--- src/rtl/usb_fs_in_rr_arb.sv ---
// Round-robin arbiter sharing the IN protocol engine data path among IN endpoints.
// A grant is locked for one whole request, rotates on release and can be forced off by a hold timeout.
module usb_fs_in_rr_arb #(
    parameter int NUM_IN_EPS   = 1,
    parameter int GAP_CYCLES   = 1,
    parameter int HOLD_TIMEOUT = 0,
    localparam int IDX_W       = (NUM_IN_EPS > 1) ? $clog2(NUM_IN_EPS) : 1
) (
    input  logic                    clk,
    input  logic                    reset,
    input  logic [NUM_IN_EPS-1:0]   in_ep_req,
    input  logic [NUM_IN_EPS*8-1:0] in_ep_data,
    output logic [NUM_IN_EPS-1:0]   in_ep_grant,
    output logic [7:0]              arb_in_ep_data,
    output logic                    arb_busy,
    output logic [IDX_W-1:0]        arb_grant_idx,
    output logic                    timeout_evt
);

    localparam int CNT_W = (HOLD_TIMEOUT > 0) ? $clog2(HOLD_TIMEOUT + 1) : 1;
    localparam int GAP_W = (GAP_CYCLES > 0) ? $clog2(GAP_CYCLES + 1) : 1;
    localparam logic [IDX_W-1:0] LAST_RST = IDX_W'(NUM_IN_EPS - 1);

    typedef enum logic [1:0] {
        IDLE,
        GRANT,
        GAP
    } state_t;

    state_t           state;
    logic [IDX_W-1:0] last_idx;
    logic [CNT_W-1:0] hold_cnt;
    logic [GAP_W-1:0] gap_cnt;

    logic [IDX_W-1:0] win_idx;
    logic             win_found;
    logic             gnt_req;
    logic             other_req;
    logic             to_hit;

    // Scan starts just after the last winner, so the released endpoint ranks lowest.
    always_comb begin
        win_idx   = last_idx;
        win_found = 1'b0;
        for (int unsigned k = 1; k <= NUM_IN_EPS; k++) begin
            logic [IDX_W-1:0] cand;
            cand = IDX_W'((32'(last_idx) + k) % NUM_IN_EPS);
            if (!win_found && in_ep_req[cand]) begin
                win_found = 1'b1;
                win_idx   = cand;
            end
        end
    end

    always_comb begin
        gnt_req   = |(in_ep_req & in_ep_grant);
        other_req = |(in_ep_req & ~in_ep_grant);
        to_hit    = (HOLD_TIMEOUT > 0) && (32'(hold_cnt) + 1 == HOLD_TIMEOUT) && other_req;
    end

    always_ff @(posedge clk) begin
        if (reset) begin
            state       <= IDLE;
            in_ep_grant <= '0;
            last_idx    <= LAST_RST;
            hold_cnt    <= '0;
            gap_cnt     <= '0;
            timeout_evt <= 1'b0;
        end else begin
            timeout_evt <= 1'b0;
            case (state)
                IDLE: begin
                    if (win_found) begin
                        in_ep_grant <= NUM_IN_EPS'(1) << win_idx;
                        last_idx    <= win_idx;
                        hold_cnt    <= '0;
                        state       <= GRANT;
                    end
                end
                GRANT: begin
                    // A request drop wins over a coincident timeout: plain release, no event.
                    if (!gnt_req) begin
                        in_ep_grant <= '0;
                        gap_cnt     <= '0;
                        state       <= (GAP_CYCLES > 0) ? GAP : IDLE;
                    end else if (to_hit) begin
                        in_ep_grant <= '0;
                        gap_cnt     <= '0;
                        timeout_evt <= 1'b1;
                        state       <= (GAP_CYCLES > 0) ? GAP : IDLE;
                    end else if (32'(hold_cnt) < HOLD_TIMEOUT) begin
                        hold_cnt <= hold_cnt + CNT_W'(1);
                    end
                end
                GAP: begin
                    if (32'(gap_cnt) + 1 >= GAP_CYCLES) begin
                        state <= IDLE;
                    end else begin
                        gap_cnt <= gap_cnt + GAP_W'(1);
                    end
                end
                default: state <= IDLE;
            endcase
        end
    end

    always_comb begin
        arb_in_ep_data = '0;
        for (int unsigned i = 0; i < NUM_IN_EPS; i++) begin
            if (in_ep_grant[i]) begin
                arb_in_ep_data = arb_in_ep_data | in_ep_data[8*i +: 8];
            end
        end
    end

    assign arb_busy      = (state != IDLE);
    assign arb_grant_idx = last_idx;

endmodule

--- config.mk ---
export PLATFORM = asap7
export DESIGN_NAME = usb_fs_in_rr_arb
export DESIGN_NICKNAME = d
export VERILOG_FILES = /design/src/rtl/usb_fs_in_rr_arb.sv
export SDC_FILE = /design/constraint.sdc
export NUM_CORES = 1
export LEC_CHECK = 0
export ABC_AREA = 1
export BUFFER_PORTS_ARGS = -buffer_cell BUFx3_ASAP7_75t_R
export CAP_MARGIN = 20
export CORE_AREA = 1.5 1.5 5.6 5.8
export CORNER = TC
export DETAILED_ROUTE_END_ITERATION = 10
export DIE_AREA = 0 0 7.1 7.3
export GPL_TIMING_DRIVEN = 1
export PLACE_DENSITY = 0.61
export RECOVER_POWER = 50
export REMOVE_ABC_BUFFERS = 1
export SLEW_MARGIN = 20
export SYNTH_ARGS = -nofsm -noshare
export SYNTH_HDL_FRONTEND = slang
export SYNTH_SLANG_ARGS = --single-unit
export TNS_END_PERCENT = 30
--- constraint.sdc ---
# times in ps, capacitances in fF
create_clock -name clk -period 486 [get_ports clk]
set_clock_uncertainty 20 [all_clocks]
set_input_delay 24.3 -clock clk [delete_from_list [all_inputs] [get_ports clk]]
set_output_delay 24.3 -clock clk [all_outputs]
set_load 1 [all_outputs]
==> results.py, run 1 <==
metrics = {
    "outcome": {
        "outcome": "complete, no violations",
    },
    "layout": {
        "fin_nets": 68,
        "drive_gt1_share_pct": 63.6,
        "areaGrowthSynthToFinish_pct": 84.5,
        "instances_no_fill": 85,
        "multiInputGateArea_um2": 1.91,
        "fillers": 91,
        "fin_area_um2": 6.43,
        "most-common-layout-cells": "BUFx3, AND2x2, BUFx2",
        "layout.cells.most_common": "BUFx3",
        "seqCellArea_um2": 1.17,
        "diodes": 0,
    },
    "logic_synthesis": {
        "syn_inst": 30,
        "ys.warnings.count": 1,
        "ys_ff_latch": 4,
        "synth.distinct_cells": 11,
        "synth_seq_area_share_pct": 33.5,
        "synth_area_um2": 3.49,
        "syn_avg_cell_area_um2": 0.116,
    },
    "timing": {
        "finalMaxSlewViolations": 0,
        "relSlewSlack_pct": 83.0,
        "finalHoldViolCount": 0,
        "grt_setup_unrepaired": "false",
        "worst_pin_slew_ps": 54.3,
        "fin_ws_ps": 266,
        "post-route-period-util_pct": 45.4,
        "fmax_mhz": 4540,
        "fin_setup_tns_ps": 0,
        "setup_viol": 0,
        "post-route-min-period_ps": 220,
    },
    "critical_path": {
        "critPathBufInv": 2,
        "cp.required_ps": 442,
        "crit_family": "flip-flops",
        "slowest_stage": "DFFHQNx1",
        "crit_fanout": 9,
        "arrival_ps": 176,
        "worst_path_largest_cell_delay_ps": 59,
        "start_kind": "flip-flop",
        "path_class": "flip-flop to output port",
        "cp-end-kind": "output port",
        "cp_cell_sequence": "INVx1 -> AND2x2 -> BUFx3",
    },
    "pwr": {
        "p_leak_nw": 5.83,
        "intPower_w": 0.0000220,
        "p_sw_share_pct": 26.0,
        "p_clk_share_pct": 33.4,
        "power_w": 0.0000297,
        "powerDensity_nw_per_um2": 4620,
        "seqPwrFrac_pct": 37.7,
        "vdd_ir_drop_max_mv": 0.595,
        "p_switching_w": 0.00000773,
        "combPwrFrac_pct": 28.8,
    },
    "clock_network": {
        "cts_num_sinks": 4,
        "clkTransAtPathRegs_ps": 10,
        "htree_num_levels": 1,
        "cts-buffers-inserted": 3,
        "post_cts_resized": 0,
        "cts_tree": "done",
        "cts-root-buf": "BUFx2",
        "ctsHoldBuffers": 2,
        "cts_max_path_buffers": 2,
        "postCtsSetupBuffers": 0,
        "clk_latency_ps": 34,
    },
    "floorplanning": {
        "die_h_um": 7.30,
        "die_w_um": 7.10,
        "dieArea_um2": 51.8,
        "num_rows": 15,
        "ioPinCount": 23,
        "initial_core_util_pct": 21.2,
        "core_area_um2": 16.4,
    },
    "grt": {
        "grt_pass1_wl_um": 144,
        "overflow": 0,
        "grt_pass1_vias": 288,
        "grtUsageTotal_pct": 2.36,
        "grt_max_degree": 10,
    },
    "worst_hold_path": {
        "worst_hold_path_type": "primary input to flip-flop",
    },
    "placed_design": {
        "port-buffer-count": 21,
        "place_congestion": 0.471,
        "place_hpwl_um": 79.5,
        "dp_slack_ps": 313,
        "post_dp_cell_area_um2": 6.12,
        "dp.cells": 80,
    },
    "drt": {
        "drtPass1Iterations": 2,
        "vias": 307,
        "antenna_left": 0,
        "vias_per_cell": 3.61,
        "wl_per_cell_um": 1.08,
        "route.detailed.drc": 0,
        "wirelength_um": 92,
        "drt-initial-drc-count": 2,
    },
    "flow_run": {
        "cap_violations": 0,
    },
}
==> metal layers <==
layer	vias up	routed length [um]	GRT usage (%)
M4	7	16	1.70
M6	0	0	0
M2	138	44	5.40
M3	25	28	3.28
M1	137	-	-
M5	0	3	1.44
M7	-	0	0
==> cell type report <==
| type | count | area share [%] |
|---|---|---|
| Tap cell | 30 | 13.6 |
| Inverter | 6 | 4.08 |
| Clock buffer | 3 | 3.40 |
| Multi-Input combinational cell | 18 | 29.7 |
| Sequential cell | 4 | 18.1 |
| Timing Repair Buffer | 23 | 30.4 |
| Tie cell | 1 | 0.680 |
==> worst min-delay path: cells and delay by family <==
family / cells / cell delay, ps
buffers and inverters: 1 / 15
and+or+nand+nor: 1 / 23
AOI/OAI and AO/OA: 1 / 14
==> power by group through the flow <==
stage	clock network (W)	registers, W	logic (W)
floorplan	0	0.0000115	0.00000383
global placement	0	0.0000115	0.00000857
detailed placement	0	0.0000115	0.00000857
CTS	0.0000101	0.0000113	0.00000884
global route	0.0000104	0.0000113	0.00000908
finish	0.00000993	0.0000112	0.00000857
==> cells in the mapped netlist, drive strengths merged <==
library cell | number | area [um2]
DFFHQN | 4 | 1.17
TIELO | 1 | 0.0437
NAND2 | 2 | 0.175
AOI211 | 1 | 0.175
AND2 | 9 | 0.787
NOR2 | 2 | 0.175
INV | 6 | 0.292
AOI21 | 1 | 0.117
BUF | 1 | 0.0729
NAND3 | 3 | 0.481
==> flip-flops by register name (all words and copies together) (netlist names) <==
register and flops:
state 2, in_ep_grant 1, arb_grant_idx 1
==> final timing paths <==
check / from / end / slack, ps / depth (start not counted)
max: in_ep_grant / arb_in_ep_data[6] / 266 / 3
min: in_ep_req / state[0] / 12 / 3
max reg2reg: state[0] / state[1] / 316 / 4
min reg2reg: in_ep_grant / in_ep_grant / 44 / 1
==> kinds of logic (layout without fill, tap and decap cells) <==
kind of cell           count (synthesis)  count (layout)  synth area share (%)
DFF                                    4               4                  33.5
other                                  1               1                  1.26
AOI/OAI and AO/OA                      2               2                  8.37
buffers and inverters                  7              32                  10.5
and+or+nand+nor                       16              16                  46.4
==> per-stage QoR <==
stage / hold slack, ps / util (%)
2_1_floorplan: -0.991 / -
3_3_place_gp: 18.0 / 37.3
3_5_place_dp: 17.7 / 37.3
4_1_cts: 10.4 / 39.6
5_1_grt: 13.8 / 39.2
6_report: 11.5 / 39.2
Note: power is estimated with default switching activity, not from simulation.
==> run 2, diff against run 1 <==
Settings changed: PLACE_DENSITY 0.61 to 0.63.
Clock period 486 ps to 183 ps, I/O delays scaled along.
==> results.py, run 2 (same netlist as run 1, synthesis figures left out) <==
metrics = {
    "clock_network": {
        "cts-buffers-inserted": 3,
        "cts_num_sinks": 4,
        "htree_num_levels": 1,
        "cts_tree": "done",
        "cts-root-buf": "BUFx2",
        "cts_max_path_buffers": 2,
        "clk_latency_ps": 34,
        "clkTransAtPathRegs_ps": 9,
    },
    "floorplanning": {
        "num_rows": 15,
        "ioPinCount": 23,
        "die_h_um": 7.30,
        "die_w_um": 7.10,
        "initial_core_util_pct": 21.2,
        "core_area_um2": 16.4,
        "dieArea_um2": 51.8,
    },
    "layout": {
        "largest_reg_flops": 2,
        "most-common-layout-cells": "BUFx3, AND2x2, BUFx2",
        "fin_nets": 75,
        "diodes": 0,
        "fin_util_pct": 42.8,
        "layout.cells.most_common": "BUFx3",
        "instances_no_fill": 92,
        "fin_area_um2": 7.01,
        "top_register": "state",
        "drive_gt1_share_pct": 71.0,
        "areaGrowthSynthToFinish_pct": 101,
    },
    "pwr": {
        "combPwrFrac_pct": 32.3,
        "vdd_ir_drop_max_mv": 1.80,
        "seqPwrFrac_pct": 35.9,
        "p_switching_w": 0.0000216,
        "p_leak_nw": 6.75,
        "powerDensity_nw_per_um2": 11800,
        "intPower_w": 0.0000611,
        "p_sw_share_pct": 26.1,
        "p_clk_share_pct": 31.7,
    },
    "drt": {
        "antenna_left": 0,
        "wl_per_cell_um": 1.03,
        "vias_per_cell": 3.58,
        "drtPass1Iterations": 3,
        "wirelength_um": 95,
        "route.detailed.drc": 0,
        "drt-initial-drc-count": 4,
        "vias": 329,
    },
    "outcome": {
        "outcome": "finished with violations",
        "violations": "setup timing",
    },
    "timing": {
        "grt_setup_unrepaired": "true",
        "post-route-min-period_ps": 184,
        "setup_viol": 5,
        "fin_ws_ps": -0.736,
        "fmax_mhz": 5440,
        "post-route-period-util_pct": 100,
        "finalHoldViolCount": 0,
        "finalMaxSlewViolations": 0,
        "worst_pin_slew_ps": 44.8,
        "relSlewSlack_pct": 86.0,
    },
    "critical_path": {
        "path_class": "flip-flop to output port",
        "cp.required_ps": 154,
        "cp-end-kind": "output port",
        "crit_fanout": 5,
        "arrival_ps": 155,
        "start_kind": "flip-flop",
    },
    "grt": {
        "grt_max_degree": 6,
        "grt_pass1_vias": 353,
        "grtUsageTotal_pct": 2.35,
        "overflow": 0,
        "grt_pass1_wl_um": 147,
    },
    "worst_hold_path": {
        "worst_hold_path_type": "primary input to flip-flop",
    },
    "placed_design": {
        "dp.cells": 81,
        "place_congestion": 0.481,
        "place_hpwl_um": 80.9,
        "post_dp_cell_area_um2": 6.21,
        "port-buffer-count": 21,
    },
    "flow_run": {
        "cap_violations": 0,
    },
}
-- run 2: cell types whose count changed in the layout (fill, tap and decap cells not counted), sizes merged --
cell	before	now
BUF	26	32
INV	6	7
-- run 2: path summary, 6_finish.rpt --
check,startpoint,to,slack (ps),depth (start not counted)
worst max-delay path,in_ep_grant,arb_in_ep_data[1],-0.7,3
worst max register to register,in_ep_grant,state[1],5,4
worst min-delay path,in_ep_req,arb_grant_idx,11,5
worst min register to register,arb_grant_idx,arb_grant_idx,50,3
-- run 2: routing by layer --
| metal | part of all wire [%] | wire, um | vias to the layer above | track usage (%) |
|---|---|---|---|---|
| M7 | 0 | 0 | - | 0 |
| M6 | 0 | 0 | 0 | 0 |
| M5 | 8.4 | 8 | 0 | 1.95 |
| M4 | 16 | 15 | 10 | 1.78 |
| M3 | 29 | 28 | 26 | 3.15 |
| M2 | 44 | 42 | 142 | 4.97 |
| M1 | - | - | 151 | - |
-- run 2: stage by stage --
step	power, W	setup WS [ps]	hold WS (ps)	setup TNS, ps
after floorplan	0.0000406	19.3	-16.1	0
after detailed placement	0.0000537	16.3	2.63	0
after global routing	0.0000860	-7.04	12.2	-45.1
after CTS	0.0000828	-3.42	10.9	-18.2
after global placement	0.0000537	16.3	2.54	0
final	0.0000826	-0.736	10.5	-3.03
-- run 2: timing repair --
action,4_1_cts,5_1_grt
setup buffers,1,2
gates resized for setup,1,0
hold buffers,4,0
pin swaps,5,3
hold endpoints to repair,4,0
endpoints found under the setup margin,9,9
cloned,1,0
-- run 2: worst max-delay path, stage by stage, from the launching register on --
cell,delay [ps]
DFFHQNx1,62
INVx2,17
AND2x2,24
BUFx3,17
-- run 2: cell type report --
class,count,area [um2]
Tap cell,30,0.875
Multi-Input combinational cell,18,1.91
Timing Repair inverter,1,0.0583
Sequential cell,4,1.17
Clock buffer,3,0.219
Inverter,6,0.292
Tie cell,1,0.0437
Timing Repair Buffer,29,2.45
Fill cell,99,9.39
-- run 2: power by group through the flow --
stage	Sequential (W)	Clock (W)	Combinational (W)
2_1_floorplan	0.0000304	0	0.0000102
3_5_place_dp	0.0000304	0	0.0000233
4_1_cts	0.0000298	0.0000267	0.0000263
6_report	0.0000297	0.0000262	0.0000267
5_1_grt	0.0000297	0.0000281	0.0000282
3_3_place_gp	0.0000303	0	0.0000233
